===== config.mk =====
export PLATFORM = asap7
export DESIGN_NAME = vga_timing_gen
export DESIGN_NICKNAME = d
export VERILOG_FILES = /design/src/rtl/vga_timing_gen.sv
export SDC_FILE = /design/constraint.sdc
export NUM_CORES = 1
export LEC_CHECK = 0
export BUFFER_PORTS_ARGS = -buffer_cell BUFx4_ASAP7_75t_R
export CAP_MARGIN = 15
export CELL_PAD_IN_SITES_DETAIL_PLACEMENT = 2
export CELL_PAD_IN_SITES_GLOBAL_PLACEMENT = 2
export CORE_MARGIN = 1
export CORE_UTILIZATION = 30
export CORNER = BC
export CTS_CLUSTER_DIAMETER = 20
export CTS_CLUSTER_SIZE = 8
export DETAILED_ROUTE_END_ITERATION = 7
export GPL_TIMING_DRIVEN = 0
export HOLD_SLACK_MARGIN = 15.0
export PLACE_DENSITY_LB_ADDON = 0.1
export SLEW_MARGIN = 20
export SYNTH_ARGS = -nofsm -noshare
export SYNTH_HDL_FRONTEND = slang
export SYNTH_SLANG_ARGS = --single-unit

===== constraint.sdc =====
# times in ps, capacitances in fF
create_clock -name Clock -period 300 [get_ports Clock]
set_clock_uncertainty 15 [all_clocks]
set_input_delay 30 -clock Clock [delete_from_list [all_inputs] [get_ports Clock]]
set_output_delay 30 -clock Clock [all_outputs]
set_load 10 [all_outputs]

===== src/rtl/vga_timing_gen.sv =====
// vga_timing_gen: 800x600@60 raster timing with pixel-latency aligned syncs.
// Define VGA_TIMING_FRAME_COUNT_EN to add the FrameCount[15:0] output.
module vga_timing_gen #(
    parameter int H_VISIBLE     = 800,
    parameter int H_FRONT       = 40,
    parameter int H_SYNC        = 128,
    parameter int H_BACK        = 88,
    parameter int V_VISIBLE     = 600,
    parameter int V_FRONT       = 1,
    parameter int V_SYNC        = 4,
    parameter int V_BACK        = 23,
    parameter bit SYNC_POS      = 1'b1,
    parameter int PIXEL_LATENCY = 1
) (
    input  logic        Clock,
    input  logic        Reset,
    input  logic        Enable,
    output logic [10:0] X,
    output logic [9:0]  Y,
    output logic        Visible,
    output logic        LineStart,
    output logic        FrameStart,
    input  logic [2:0]  RGBIn,
    output logic        R,
    output logic        G,
    output logic        B,
    output logic        HSync,
`ifdef VGA_TIMING_FRAME_COUNT_EN
    output logic [15:0] FrameCount,
`endif
    output logic        VSync
);

    localparam int H_TOTAL = H_VISIBLE + H_FRONT + H_SYNC + H_BACK;
    localparam int V_TOTAL = V_VISIBLE + V_FRONT + V_SYNC + V_BACK;

    localparam logic [11:0] H_LAST  = 12'(H_TOTAL - 1);
    localparam logic [11:0] H_VIS   = 12'(H_VISIBLE);
    localparam logic [11:0] HS_BEG  = 12'(H_VISIBLE + H_FRONT);
    localparam logic [11:0] HS_END  = 12'(H_VISIBLE + H_FRONT + H_SYNC);
    localparam logic [10:0] V_LAST  = 11'(V_TOTAL - 1);
    localparam logic [10:0] V_VIS   = 11'(V_VISIBLE);
    localparam logic [10:0] VS_BEG  = 11'(V_VISIBLE + V_FRONT);
    localparam logic [10:0] VS_END  = 11'(V_VISIBLE + V_FRONT + V_SYNC);

    generate
        if (PIXEL_LATENCY < 0 || PIXEL_LATENCY > 4) begin : g_bad_latency
            $error("vga_timing_gen: PIXEL_LATENCY must be 0..4");
        end
        if (H_TOTAL > 2048 || V_TOTAL > 1024) begin : g_bad_total
            $error("vga_timing_gen: raster exceeds 11/10-bit counters");
        end
    endgenerate

    logic [10:0] x_q, x_d;
    logic [9:0]  y_q, y_d;
    logic [11:0] x_ext;
    logic [10:0] y_ext;
    logic        h_last;
    logic        v_last;
    logic        vis_raw;
    logic        hs_raw;
    logic        vs_raw;

    assign x_ext  = {1'b0, x_q};
    assign y_ext  = {1'b0, y_q};
    assign h_last = (x_ext == H_LAST);
    assign v_last = (y_ext == V_LAST);

    always_comb begin
        x_d = x_q;
        y_d = y_q;
        if (Enable) begin
            if (h_last) begin
                x_d = '0;
                y_d = v_last ? '0 : y_q + 10'd1;
            end else begin
                x_d = x_q + 11'd1;
            end
        end
    end

    always_ff @(posedge Clock or negedge Reset) begin
        if (!Reset) begin
            x_q <= '0;
            y_q <= '0;
        end else begin
            x_q <= x_d;
            y_q <= y_d;
        end
    end

    assign vis_raw = (x_ext < H_VIS) && (y_ext < V_VIS);
    assign hs_raw  = (x_ext >= HS_BEG) && (x_ext < HS_END);
    assign vs_raw  = (y_ext >= VS_BEG) && (y_ext < VS_END);

    assign X          = x_q;
    assign Y          = y_q;
    assign Visible    = vis_raw;
    // Gated by Reset too, so no pulse is seen while the raster is held in reset
    assign LineStart  = Reset && Enable && (x_q == 11'd0);
    assign FrameStart = Reset && Enable && (x_q == 11'd0) && (y_q == 10'd0);

    logic [2:0] sig_raw;
    logic [2:0] sig_dly;

    assign sig_raw = {vis_raw, hs_raw, vs_raw};

    // Timing flags travel alongside the pixel source's own latency
    generate
        if (PIXEL_LATENCY == 0) begin : g_wire
            assign sig_dly = sig_raw;
        end else begin : g_dly
            logic [2:0] dly_q [PIXEL_LATENCY];

            always_ff @(posedge Clock or negedge Reset) begin
                if (!Reset) begin
                    for (int i = 0; i < PIXEL_LATENCY; i++) begin
                        dly_q[i] <= '0;
                    end
                end else begin
                    dly_q[0] <= sig_raw;
                    for (int i = 1; i < PIXEL_LATENCY; i++) begin
                        dly_q[i] <= dly_q[i-1];
                    end
                end
            end

            assign sig_dly = dly_q[PIXEL_LATENCY-1];
        end
    endgenerate

    logic       vis_dly;
    logic       hs_dly;
    logic       vs_dly;
    logic [2:0] rgb_q, rgb_d;
    logic       hs_q, hs_d;
    logic       vs_q, vs_d;

    assign {vis_dly, hs_dly, vs_dly} = sig_dly;

    always_comb begin
        rgb_d = '0;
        if (Enable) begin
            rgb_d = RGBIn & {3{vis_dly}};
        end
        hs_d = hs_dly ^ !SYNC_POS;
        vs_d = vs_dly ^ !SYNC_POS;
    end

    always_ff @(posedge Clock or negedge Reset) begin
        if (!Reset) begin
            rgb_q <= '0;
            hs_q  <= !SYNC_POS;
            vs_q  <= !SYNC_POS;
        end else begin
            rgb_q <= rgb_d;
            hs_q  <= hs_d;
            vs_q  <= vs_d;
        end
    end

    assign R     = rgb_q[2];
    assign G     = rgb_q[1];
    assign B     = rgb_q[0];
    assign HSync = hs_q;
    assign VSync = vs_q;

`ifdef VGA_TIMING_FRAME_COUNT_EN
    logic [15:0] fc_q, fc_d;

    always_comb begin
        fc_d = fc_q;
        if (Enable && h_last && v_last) begin
            fc_d = fc_q + 16'd1;
        end
    end

    always_ff @(posedge Clock or negedge Reset) begin
        if (!Reset) begin
            fc_q <= '0;
        end else begin
            fc_q <= fc_d;
        end
    end

    assign FrameCount = fc_q;
`endif

endmodule


Word-level counts from Yosys, hierarchy flattened
Cells that the tools add are included.

cells by class
  $add $sub $neg = 2
  order comparisons = 6
  eq/ne operators = 2
  muxes and demuxes = 3
  bitwise operators = 1
  reductions and logical operators = 9

operators with widths
  kind                   count
  $lt 11x10->1 const B   2
  $lt 10x10->1 const B   2
  $add 11x1->11 const B  1
  $eq 11x11->1 const B   1
  $ge 11x10->1 const B   1
  $logic_not 11->1       1
  $mux 11                1
  $add 10x1->10 const B  1
  $eq 10x10->1 const B   1
  $ge 10x10->1 const B   1
  $logic_not 10->1       1
  $mux 10                1
  $logic_and 1x1->1      6
  $and 3x3->3            1
  $mux 3                 1
  $reduce_and 2->1       1

word-level totals
  register bits after elaboration = 29
  bits of input ports = 6
  output and inout bits = 29
  logic and storage cells = 29

Longest topological paths before layout
Gate-level depths: netlist (run 1).

  word-level depth = 3
  gate-level depth with buffers = 6
  gate-level depth less buffers = 4

Least setup slack after synthesis (run 1)
No wires, ideal clock.

  path kind = register to output
  start point = register x_q[0] (netlist: X[0])
  end point = output port FrameStart
  data arrival time = 199.5 ps
  data required time = 255.0 ps
  path slack = 55.5 ps
  stages on the path, launching flop included = 5
  path buffers = 0
  path through = DFFASRHQNx1 -> AND4x1 -> AND3x1 -> AND3x1 -> AND5x1

on the way
  longest elaborated chain between the ends = 3

ends and longest elaborated chain
  element                 RTL line  text
  start, declared         55        logic [10:0] x_q, x_d;
  start signal, assigned  85        x_q <= '0;
  start signal, assigned  88        x_q <= x_d;
  $logic_not 11->1        n/a
  $logic_and 1x1->1       n/a
  via LineStart           21        output logic LineStart,
  $logic_and 1x1->1       102       assign FrameStart = Reset && Enable && (x_q == 11'd0) && (y_q == 10'd0);
  end, declared           22        output logic FrameStart,

The timed path passes the listed nets, and every way through them passes these cells.

Worst setup path after layout (run 1)
  start point = register x_q[0] (netlist: X[0])
  end point = output port FrameStart

on the way
  longest elaborated chain between the ends = 3

ends and longest elaborated chain
  element                          RTL line
  $logic_not 11->1                 102
  $logic_and 1x1->1 (2 in series)  102

Every way passes these cells.

==> results.md, run 1 <==
Floorplanning:
- The die outline height is ~11 µm.
- For this design the top-level I/O count stands at 35.
- The die covers approximately 120 µm².
- The total core area is ~77 µm².
- The initialized floorplan defines 32 standard-cell rows.
- The die span in x is 10.9 µm.
- The starting density of the core is 0.311.

Layout:
- The number of antenna diodes is 0.
- The area added between synthesis and finish is 33.7%.
- Measured on the finished design, the core utilization comes to 0.416.
- Once layout is done, the placed cells without fillers occupy around 32 µm².
- At the end of the flow, the number of nets in the layout was between 200 and 300.
- Of the cells placed in the final design, the portion with a size suffix greater than 1 is 0.385.

Synthesis:
- The number of different library cells in the post-synthesis netlist is 28.
- In this run, synthesis produced a sequential element count of 29.
- The sequential-to-total area share from yosys stat is 0.462.
- The cell taking the most area after synthesis is DFFASRHQNx1_ASAP7_75t_R.
- The dominant synthesized flop cell is DFFASRHQNx1_ASAP7_75t_R.
- Ranked by total cell area, the synthesized netlist is headed by DFFASRHQNx1_ASAP7_75t_R 46%, XNOR2x2_ASAP7_75t_R 6.7%, INVx1_ASAP7_75t_R 5.3%.
- The synthesized instance count is 163.
- The fraction of synthesis flops using an asynchronous set or reset pin is 1.00.
- In this run the cell area of the synthesized design comes to around 24 µm².
- For this run, the number of Yosys warnings is 1.
- A synthesized cell averages roughly 0.15 µm².
- The share of synthesized area in the top cell type comes to 0.462.

Worst setup path:
- Walking the worst path, the cells encountered are AND4x1 > AND3x1 > AND3x1 > AND5x1 > BUFx4.
- The delay of the slowest cell on the worst path is approximately 59 ps.
- Broken down by cell family, the worst path's largest delay share belongs to simple AND/OR/NAND/NOR gates.
- The critical path in this run is classified as flop to output port.
- The endpoint identified for the worst register-to-register timing path is Y[7]$_DFFE_PN0P_.
- In this design, the critical path's most frequently occurring cell is AND3x1_ASAP7_75t_R.
- The beginning of the worst register-to-register path is X[3]$_DFFE_PN0P_.
- STA classifies the critical path endpoint as an output port.
- The cell type of the slowest stage on the worst timing path is DFFASRHQNx1_ASAP7_75t_R.
- The count of buffer and inverter cells on the critical path is 1.
- The largest fanout of any net on the critical path is 6.
- The data required time at the worst endpoint is around 260 ps.
- Across all register-to-register paths, the minimum setup slack is slightly below 90 ps.
- Data arrives at the worst endpoint at approximately 220 ps.
- STA classifies the critical path startpoint as a flop.
- For the worst flop-to-flop path, the logic depth is 5.

Routing:
- The number of DRC markers after the initial detailed-route iteration is 36.
- The post-detailed-routing wire length is 567 µm.
- After detailed routing, the average wire length per cell comes to roughly 1.8 µm.
- The routed layout has about 1800 vias.
- The total DRC errors in the routed layout is 0.
- Dividing the detail-routed via count by the number of cells gives around 5.7.
- The count of nets left with antenna violations once routing finished came out at 0.
- The first detailed-routing pass took 3 iterations.

CTS:
- Clock latency on the worst-skew pair, taken at its later pin, is about 36 ps.
- After clock tree synthesis, the clock-pin slew on the worst setup and hold paths is 21 ps.
- The count of clock tree sinks is 29.
- TritonCTS built the clock tree.
- Buffers added to address setup during post-CTS repair amount to 0.
- After clock tree synthesis, the flow added hold-fix buffers numbering 13.
- The H-tree was split into 2 levels.
- The buffer depth of the longest clock path is 2.
- The total of cells resized after clock tree synthesis is 0.
- TritonCTS created 5 clock buffers.
- The CTS root buffer is BUFx2_ASAP7_75t_R.

Power and ir drop:
- The switching power total is about 0.28 mW.
- The cell area power density is between 15000 and 20000 mW/mm².
- The sequential share of power is 0.334.
- The analysis attributes to cell leakage a power of 18.2 nW.
- Of the total power, the share spent switching nets is 0.461.
- Cell internal power was estimated by the tool at approximately 0.33 mW.
- Of the total power, the clock network draws 0.148.
- The maximum resistive drop on vdd is 3370 µV.
- The combinational group share of total power is 0.518.

Placed design:
- The post-detailed-placement half-perimeter wirelength is between 400 and 500 µm.
- The placement-stage cell area is approximately 30 µm².
- The congestion estimate from routability-driven global placement came to 0.511.
- Input and output buffers added on the ports amount to 33.

Timing:
- Hold is met by around 15 ps.
- At the pin with the least slew margin, the transition time is 95.8 ps.
- Setup repair after global routing left no endpoint under its margin.
- Summed over all failing endpoints, the final setup total negative slack is 0 ps.
- The final clock period utilization by the worst path is 0.878.
- The final number of hold-violating endpoints is 0.
- Derived from the worst setup path, the maximum achievable clock frequency is ~3800 MHz.
- Setup violations remaining at the end of the flow were counted as 0.
- The number of max-slew violations in the final report is 0.
- The worst path needs about 260 ps of the cycle, external delays included.
- The worst pin sits at a relative slew slack of 0.701.

Run status:
- The run finished with clean final reports.

GRT:
- The maximum number of pins on one net before global-route repair is 30.
- Global routing finished with a remaining overflow of 0.
- The first global-routing pass estimated ~920 µm of wire.
- The overall routing resource usage is 0.0611.
- The number of global-route vias before repair is around 1900.

Flow run:
- Max-cap violations in this run came to 0.

Hold path:
- The hold path endpoint is VSync$_DFF_PN0_.
- The worst min-delay path class is flop to flop.
- The hold path startpoint is g_dly.dly_q[0]$_DFF_PN0_.
- The count of cells along the worst hold path is 1.
==> sequential cells by signal (all words and copies together) (netlist names) <==
signal and flops:
X 11, Y 10, g_dly.dly_q 3, rgb_q 3, HSync 1, VSync 1
==> logic make-up (layout without fill, tap and decap cells) <==
| family | after synthesis | after routing | synth area share |
|---|---|---|---|
| flops | 29 | 29 | 0.462 |
| xor+xnor | 13 | 13 | 0.0895 |
| other cells | 1 | 29 | 0.00184 |
| buf+inv | 40 | 93 | 0.0999 |
| compound gates | 19 | 19 | 0.0907 |
| simple gates | 61 | 61 | 0.256 |
==> through the flow <==
step	setup WS (ps)	power (mW)	std cells
final	36.7	0.613	308
after global routing	30.7	0.633	308
after CTS	35.7	0.618	308
after detailed placement	60.0	0.525	288
after global placement	60.9	0.521	288
after floorplan	55.5	0.447	191
==> cells in the mapped netlist, types with 4 or more instances <==
| cell | number |
|---|---|
| NOR2x1_ASAP7_75t_R | 4 |
| OR4x1_ASAP7_75t_R | 6 |
| AND3x1_ASAP7_75t_R | 12 |
| OR3x1_ASAP7_75t_R | 7 |
| DFFASRHQNx1_ASAP7_75t_R | 29 |
| OR4x2_ASAP7_75t_R | 4 |
| INVx1_ASAP7_75t_R | 29 |
| AO21x1_ASAP7_75t_R | 5 |
| OAI21x1_ASAP7_75t_R | 5 |
| OA21x2_ASAP7_75t_R | 4 |
| BUFx6f_ASAP7_75t_R | 4 |
| XNOR2x2_ASAP7_75t_R | 10 |
| OR2x2_ASAP7_75t_R | 6 |
| AND4x1_ASAP7_75t_R | 6 |
| BUFx3_ASAP7_75t_R | 4 |
| OR5x1_ASAP7_75t_R | 5 |
==> power groups by stage <==
| stage | registers [mW] | logic [mW] | clock network (mW) |
|---|---|---|---|
| floorplan | 0.202 | 0.245 | 0 |
| global placement | 0.208 | 0.313 | 0 |
| detailed placement | 0.209 | 0.316 | 0 |
| CTS | 0.206 | 0.320 | 0.0929 |
| global route | 0.208 | 0.328 | 0.0966 |
| finish | 0.205 | 0.318 | 0.0905 |
==> final cells by class <==
type                       count  area, µm²
fill                         481       44.7
sequential                    29       11.0
multi-input combinational     93       10.4
timing repair buffer          46       4.32
tap                           64       1.87
inverter                      32       1.44
tie                           29       1.27
buffer                         8      0.933
clock buffer                   7      0.612
==> metal layers <==
| layer | routed length [µm] | global-route usage | up-vias |
|---|---|---|---|
| M1 | - | - | 677 |
| M2 | 223 | 0.126 | 981 |
| M3 | 299 | 0.133 | 72 |
| M4 | 29 | 0.0197 | 27 |
| M5 | 15 | 0.0163 | 0 |
| M6 | 0 | 0 | 0 |
| M7 | 0 | 0 | - |
==> placed cells by master (no fill, tap or decap), types with 2 or more instances in the layout <==
| cell type | count |
|---|---|
| BUFx2_ASAP7_75t_R | 19 |
| AO21x1_ASAP7_75t_R | 5 |
| INVx2_ASAP7_75t_R | 3 |
| AND3x1_ASAP7_75t_R | 12 |
| OR4x2_ASAP7_75t_R | 4 |
| NOR2x1_ASAP7_75t_R | 4 |
| XNOR2x2_ASAP7_75t_R | 10 |
| INVx1_ASAP7_75t_R | 29 |
| NAND2x1_ASAP7_75t_R | 3 |
| OR4x1_ASAP7_75t_R | 6 |
| OAI21x1_ASAP7_75t_R | 5 |
| OR2x2_ASAP7_75t_R | 6 |
| DFFASRHQNx1_ASAP7_75t_R | 29 |
| BUFx4_ASAP7_75t_R | 33 |
| AND4x1_ASAP7_75t_R | 6 |
| TIEHIx1_ASAP7_75t_R | 29 |
| OR5x1_ASAP7_75t_R | 5 |
| AND2x2_ASAP7_75t_R | 3 |
| BUFx3_ASAP7_75t_R | 4 |
| XNOR2x1_ASAP7_75t_R | 3 |
| OR3x1_ASAP7_75t_R | 7 |
| AND5x1_ASAP7_75t_R | 3 |
| OA21x2_ASAP7_75t_R | 4 |
| AOI211x1_ASAP7_75t_R | 2 |
| BUFx6f_ASAP7_75t_R | 4 |
==> worst max path at each step <==
stage,startpoint,to,slack (ps),depth (start not counted)
final,X[0]$_DFFE_PN0P_,FrameStart,37,5
after global routing,X[7]$_DFFE_PN0P_,Visible,31,5
after CTS,X[0]$_DFFE_PN0P_,FrameStart,36,5
after detailed placement,Reset,FrameStart,60,6
after global placement,Reset,FrameStart,61,6
after floorplan,X[0]$_DFFE_PN0P_,FrameStart,56,4
No activity file was read; power rests on OpenSTA's default activity.
==> run 2: changes to the inputs <==
Settings changed: PLACE_DENSITY set to 0.72, PLACE_DENSITY_LB_ADDON 0.1 to unset.
Clock period 300 ps to 290 ps, I/O delays scaled along.
==> results.md, run 2 (same netlist as run 1, synthesis figures left out) <==
Layout:
- The count of filler cells inserted in the layout was 481 (unchanged).
- The total number of nets in the final design is 252 (+0.80%).
- The number of antenna diodes was 0 (unchanged).
- The area added between synthesis and finish is 34.9%.
- The post-route cell area is 32.1 µm² (+0.87%).
- The flip-flop count of the largest register, all copies and words added is 11 (unchanged).
- The share of final-layout standard cells stronger than drive strength 1 came to 0.393 (+0.00747).
- The commonest non-fill, non-tap cell in the layout is BUFx4_ASAP7_75t_R.
- The multi-input gate area in the final layout is 10.4 µm² (unchanged).
- The final core utilization was 0.419 (+0.00362).
- The filler-free cell count of the finished design is 311 (+0.97%).
- The area taken by flip-flops and latches was 11.0 µm² (unchanged).
- In the layout the commonest cells are 33 x BUFx4_ASAP7_75t_R, 29 x DFFASRHQNx1_ASAP7_75t_R, 29 x TIEHIx1_ASAP7_75t_R, 29 x INVx1_ASAP7_75t_R, 20 x BUFx2_ASAP7_75t_R.

Timing:
- The final clock period utilization by the worst path is 0.911.
- For the finished layout, the period the worst path requires is 264 ps.
- Setup repair after global routing left no endpoint under its margin.
- The setup violation total in the final timing report is 0 (unchanged).
- The number of max-slew violations in the final report is 0 (unchanged).
- The post-route worst setup slack is 25.9 ps (-10.8 ps).
- The post-route setup TNS came to 0 ps (unchanged).
- The transition time of the tightest slew-check pin is 101 ps (+5.63 ps).
- For this run, the top clock speed supported by timing is about 3800 MHz.
- The worst hold slack after final layout came to 16.2 ps (+0.923 ps).
- The relative slew slack is 0.683 (-0.0176).
- The final number of hold-violating endpoints was 0 (unchanged).

Routing:
- The count of TritonRoute iterations in the first routing pass is 3 (unchanged).
- The vias after detailed routing was 1742 (-0.85%).
- The number of nets with antenna violations after detailed routing is 0 (unchanged).
- The total DRC errors in the routed layout came to 0 (unchanged).
- The per-cell via count in the routed design was 5.60 (-1.8%).
- The average detailed-routed wire length per instance was 1.65 µm (-10%).
- The number of DRC markers after the initial detailed-route iteration is 44 (+22%).
- The post-detailed-routing wire length is 514 µm (-9.3%).

Worst setup path:
- The signal on the critical path passes through INVx1 > OR4x1 > AO21x1 > OA211x2 > BUFx4.
- By startpoint and endpoint, the worst setup path is classified as flop to output port.
- The delay of the slowest cell on the worst path is 62 ps (+2 ps).
- The critical path arrival is 220 ps (+2 ps).
- The setup slack on the worst flop-to-flop path is 76 ps (-12 ps).
- The beginning of the worst register-to-register path is Y[4]$_DFFE_PN0P_.
- The count of buffer and inverter cells on the critical path came to 2 (+1).
- The critical path launch point type is a flop.
- The slowest stage of the critical path belongs to the cell DFFASRHQNx1_ASAP7_75t_R.
- The length in cells of the worst reg-to-reg path came to 5 (unchanged).
- The data required time at the worst endpoint was 246 ps (-9 ps).
- The end point of the critical path is Visible.
- The largest fanout of any net on the critical path is 7 (+1).
- The worst setup path startpoint is X[7]$_DFFE_PN0P_.
- The endpoint identified for the worst register-to-register timing path is Y[9]$_DFFE_PN0P_.
- The number of cells on the critical path is 5 (unchanged).
- The endpoint kind of the worst setup timing path is an output port.
- The gate family responsible for the most delay along the worst path is flip-flops.

GRT:
- The number of global-route vias before repair is 1769 (-4.7%).
- The global-route wire length before repair is 858 µm (-7.1%).
- The global route total overflow is 0 (unchanged).
- The overall routing resource usage is 0.0564 (-0.00469).
- The maximum number of pins on one net before global-route repair is 30 (unchanged).

CTS:
- The number of H-tree levels is 2 (unchanged).
- The CTS root buffer is BUFx2_ASAP7_75t_R.
- The buffer depth of the longest clock path is 2 (unchanged).
- The number of buffers inserted during clock tree synthesis came to 5 (unchanged).
- TritonCTS built the clock tree.
- The insertion delay to the later sink of the worst-skew pair was 38 ps (about the same).
- The clock-pin slew on the worst setup and hold paths came to 23 ps (+3 ps).
- The count of clock tree sinks is 29 (unchanged).

Placed design:
- The number of cells in the design after placement is 288 (unchanged).
- The pre-CTS setup slack is 51.3 ps (-8.76 ps).
- The post-detailed-placement half-perimeter wirelength is 371 µm (-12%).
- The placement-stage cell area is 30.3 µm² (unchanged).
- The number of input and output port buffers inserted was 33 (unchanged).
- The global placement routability congestion is 0.491 (-3.8%).

Floorplanning:
- The total die area is 119 µm² (unchanged).
- The number of placed I/O pins is 35 (unchanged).
- The number of cell rows was 32 (unchanged).
- The starting density of the core came to 0.311 (unchanged).
- The die outline height came to 10.9 µm (unchanged).
- The die span in x was 10.9 µm (unchanged).
- The total core area is 76.5 µm² (unchanged).

Run status:
- The flow ran to the end, and the final reports show no timing, DRC or antenna violations.

Power and ir drop:
- The static leakage was 18.5 nW (+1.5%).
- The maximum resistive drop on vdd is 5050 µV (+50%).
- The cell area power density is 20200 mW/mm² (+4.6%).
- The power after layout is 0.647 mW (+5.5%).

Flow run:
- The count of maximum capacitance violations is 0 (unchanged).

Hold path:
- The path class of the tightest hold or removal check is flop to flop.
[run 2: cell types whose count changed in the layout (fill, tap and decap cells not counted)]
cell | before | now
BUFx12_ASAP7_75t_R | 0 | 1
BUFx2_ASAP7_75t_R | 19 | 20
BUFx8_ASAP7_75t_R | 1 | 0
INVx3_ASAP7_75t_R | 0 | 2
[run 2: layout make-up]
class,count,area share
Multi-Input combinational cell,93,0.323
Timing Repair Buffer,48,0.139
Buffer,8,0.0291
Sequential cell,29,0.343
Inverter,32,0.0450
Clock buffer,6,0.0186
Tie cell,29,0.0395
Clock inverter,2,0.00454
Tap cell,64,0.0582
[run 2: how the worst min path moves through the flow]
stage                                         from               to  slack [ps]  cells after the start
after detailed placement  g_dly.dly_q[0]$_DFF_PN0_  VSync$_DFF_PN0_          16                      1
after floorplan                              Reset  HSync$_DFF_PN0_          -3                      0
after global placement    g_dly.dly_q[0]$_DFF_PN0_  VSync$_DFF_PN0_          16                      1
after CTS                 g_dly.dly_q[0]$_DFF_PN0_  VSync$_DFF_PN0_          17                      1
after global routing      g_dly.dly_q[0]$_DFF_PN0_  VSync$_DFF_PN0_          17                      1
final                     g_dly.dly_q[0]$_DFF_PN0_  VSync$_DFF_PN0_          16                      1
[run 2: what timing repair did]
item | 4_1_cts | 5_1_grt
hold endpoints to repair | 36 | 0
hold buffers | 15 | 0
setup buffers | 0 | 0
gates resized for setup | 0 | 0
setup endpoints to repair | 0 | 0
[run 2: per-layer routing]
metal | global-route usage | routed length [µm] | up-vias | share of wire
M2 | 0.125 | 215 | 973 | 0.42
M1 | - | - | 680 | -
M5 | 0.0243 | 21 | 0 | 0.041
M4 | 0.0160 | 23 | 24 | 0.045
M3 | 0.110 | 254 | 65 | 0.49
M6 | 0 | 0 | 0 | 0
M7 | 0 | 0 | - | 0
[run 2: power breakdown]
| part | total, mW | switching (mW) | leakage (nW) | internal [mW] |
|---|---|---|---|---|
| registers | 0.211 | 0.0437 | 3.34 | 0.168 |
| logic | 0.327 | 0.196 | 14.6 | 0.132 |
| clock network | 0.109 | 0.0585 | 0.544 | 0.0501 |
==> run 3: changes to the inputs <==
==> constraint.sdc (replaced) <==
# times in ps, capacitances in fF
create_clock -name Clock -period 290 [get_ports Clock]
set_clock_uncertainty 15 [all_clocks]
set_input_delay 0 -clock Clock [delete_from_list [all_inputs] [get_ports Clock]]
set_output_delay 0 -clock Clock [all_outputs]
set_load 10 [all_outputs]
==> results.md, run 3 (same netlist as run 1, synthesis figures left out) <==
Run status:
- The run finished with clean final reports.

Layout:
- The count of filler cells inserted in the layout is 494 (+2.7%).
- The number of antenna diodes came to 0 (unchanged).
- The share of final-layout standard cells stronger than drive strength 1 is 0.419 (+0.0259).
- The area added between synthesis and finish is 38.2%.
- The flip-flop count of the largest register, all copies and words added is 11 (unchanged).
- The post-route cell area was 32.9 µm² (+2.5%).
- In the layout the commonest cells are 33 x BUFx4_ASAP7_75t_R, 31 x BUFx2_ASAP7_75t_R, 29 x DFFASRHQNx1_ASAP7_75t_R, 29 x TIEHIx1_ASAP7_75t_R, 29 x INVx1_ASAP7_75t_R.
- The total number of nets in the final design came to 263 (+4.4%).
- Leaving out fill and tap cells, the most frequent cell in the layout is BUFx4_ASAP7_75t_R.

CTS:
- The number of buffers inserted during clock tree synthesis is 5 (unchanged).
- TritonCTS built the clock tree.
- The clock-pin slew on the worst setup and hold paths came to 24 ps (about the same).
- The buffer depth of the longest clock path is 2 (unchanged).
- The number of H-tree levels is 2 (unchanged).
- The count of clock tree sinks came to 29 (unchanged).
- The total of cells resized after clock tree synthesis is 0 (unchanged).
- The insertion delay to the later sink of the worst-skew pair is 38 ps (about the same).
- The CTS root buffer is BUFx2_ASAP7_75t_R.

Routing:
- The total DRC errors in the routed layout is 0 (unchanged).
- The post-detailed-routing wire length came to 550 µm (+7.0%).
- The number of nets with antenna violations after detailed routing is 0 (unchanged).
- The number of DRC markers after the initial detailed-route iteration is 31 (-30%).
- The per-cell via count in the routed design is 5.67 (+1.2%).
- The average detailed-routed wire length per instance was 1.71 µm (+3.3%).
- The vias after detailed routing came to 1826 (+4.8%).
- The count of TritonRoute iterations in the first routing pass is 3 (unchanged).

Power and ir drop:
- The relative contribution of the clock network to total power was 0.167 (about the same).
- The switching power total is 0.300 mW (+0.92%).
- The total internal power is 0.354 mW (+1.3%).
- The sequential share of power is 0.323 (-0.004).
- The maximum resistive drop on vdd is 5030 µV (-0.38%).
- The power after layout is 0.655 mW (+1.1%).
- The combinational group share of total power came to 0.510 (+0.004).
- The cell area power density is 19900 mW/mm² (-1.3%).
- The static leakage is 18.9 nW (+2.6%).
- The share of total power consumed by net switching is 0.459 (-0.00106).

Hold path:
- The count of cells along the worst hold path is 1 (unchanged).
- The worst min-delay path class is flop to flop.
- The hold path endpoint is VSync$_DFF_PN0_.
- In this run the most critical hold path is launched from g_dly.dly_q[0]$_DFF_PN0_.

Worst setup path:
- The largest fanout of any net on the critical path was 6 (-1).
- The critical path launch point type is a flop.
- The signal on the critical path passes through AND4x1 > AND3x1 > AND3x1 > AND5x1 > BUFx4.
- The critical path arrival came to 221 ps (about the same).
- The number of cells on the critical path is 5 (unchanged).
- The destination of the worst register-to-register timing path is Y[9]$_DFFE_PN0P_.
- Among cell families on the critical path, the largest total delay comes from simple AND/OR/NAND/NOR gates.
- The length in cells of the worst reg-to-reg path is 5 (unchanged).
- The delay of the slowest cell on the worst path was 60 ps (-2 ps).
- The count of buffer and inverter cells on the critical path came to 1 (-1).
- The path type of the worst setup path is flop to output port.
- The cell that appears most often on the critical path is AND3x1_ASAP7_75t_R.
- The data required time at the worst endpoint is 275 ps (+29 ps).
- STA classifies the critical path endpoint as an output port.
- The cell type of the slowest stage on the worst timing path is DFFASRHQNx1_ASAP7_75t_R.
- The worst register-to-register path begins at Y[4]$_DFFE_PN0P_.
- The setup slack on the worst flop-to-flop path is 76 ps (about the same).

Floorplanning:
- The total die area is 119 µm² (unchanged).
- The total core area came to 76.5 µm² (unchanged).
- The number of placed I/O pins is 35 (unchanged).
- The die outline height came to 10.9 µm (unchanged).
- The die span in x is 10.9 µm (unchanged).
- The starting density of the core came to 0.311 (unchanged).
- The number of cell rows is 32 (unchanged).

Placed design:
- The global placement routability congestion is 0.491 (unchanged).
- The placement-stage cell area was 30.3 µm² (unchanged).
- The number of input and output port buffers inserted is 33 (unchanged).
- The post-detailed-placement half-perimeter wirelength came to 371 µm (unchanged).

Timing:
- The relative slew slack is 0.684 (+0.00110).
- The final clock period utilization by the worst path came to 0.814 (-0.0966).
- Setup repair after global routing left no endpoint under its margin.
- The setup violation total in the final timing report is 0 (unchanged).
- The final number of hold-violating endpoints is 0 (unchanged).
- The post-route setup TNS came to 0 ps (unchanged).
- The time the worst path needs with I/O delays and setup is 236 ps (-28.0 ps).
- The maximum clock rate is 4240 MHz (+12%).
- The transition time of the tightest slew-check pin was 101 ps (-0.353 ps).
- The number of max-slew violations in the final report is 0 (unchanged).

GRT:
- The global-route wire length before repair is 908 µm (+5.8%).
- The maximum number of pins on one net before global-route repair is 30 (unchanged).
- The global route total overflow is 0 (unchanged).
- The overall routing resource usage was 0.0599 (+0.00355).
- The number of global-route vias before repair is 1843 (+4.2%).

Flow run:
- The count of maximum capacitance violations came to 0 (unchanged).
[run 3: worst max path at each step]
| stage | startpoint | to | slack [ps] |
|---|---|---|---|
| floorplan | X[1]$_DFFE_PN0P_ | X[8]$_DFFE_PN0P_ | 74 |
| CTS | X[0]$_DFFE_PN0P_ | FrameStart | 52 |
| global route | X[0]$_DFFE_PN0P_ | FrameStart | 46 |
| finish | X[0]$_DFFE_PN0P_ | FrameStart | 54 |
| detailed placement | Y[4]$_DFFE_PN0P_ | Y[9]$_DFFE_PN0P_ | 82 |
| global placement | X[3]$_DFFE_PN0P_ | Y[7]$_DFFE_PN0P_ | 84 |
[run 3: metrics by stage]
step	hold slack, ps	utilization	worst slack (ps)	cells
6_report	16.3	0.430	53.9	322
5_1_grt	17.3	0.430	46.2	322
3_5_place_dp	-3.31	0.395	82.4	288
3_3_place_gp	-3.70	0.395	83.8	288
2_1_floorplan	-31.9	-	74.1	191
4_1_cts	16.5	0.430	51.9	322
[run 3: layout make-up]
| type | count | area (µm²) | share of cell area |
|---|---|---|---|
| Buffer | 8 | 0.933 | 0.0284 |
| Clock buffer | 6 | 0.598 | 0.0182 |
| Clock inverter | 2 | 0.146 | 0.00443 |
| Inverter | 32 | 1.44 | 0.0439 |
| Multi-Input combinational cell | 93 | 10.4 | 0.316 |
| Sequential cell | 29 | 11.0 | 0.334 |
| Tap cell | 64 | 1.87 | 0.0567 |
| Tie cell | 29 | 1.27 | 0.0386 |
| Timing Repair Buffer | 59 | 5.26 | 0.160 |
[run 3: what timing repair did]
action | CTS | global route
endpoints found under the hold margin | 50 | 0
hold buffers | 26 | 0
setup buffers | 0 | 0
[run 3: power by group through the flow]
stage               combinational, mW  sequential (mW)  clock, mW
floorplan                       0.253            0.209          0
global route                    0.346            0.215      0.116
detailed placement              0.326            0.215          0
CTS                             0.336            0.212      0.111
finish                          0.334            0.212      0.109
global placement                0.323            0.216          0
[run 3: layer usage]
metal	track usage	wire (µm)
M2	0.134	229
M3	0.117	275
M4	0.0160	22
M5	0.0253	22
M6	0	0
M7	0	0
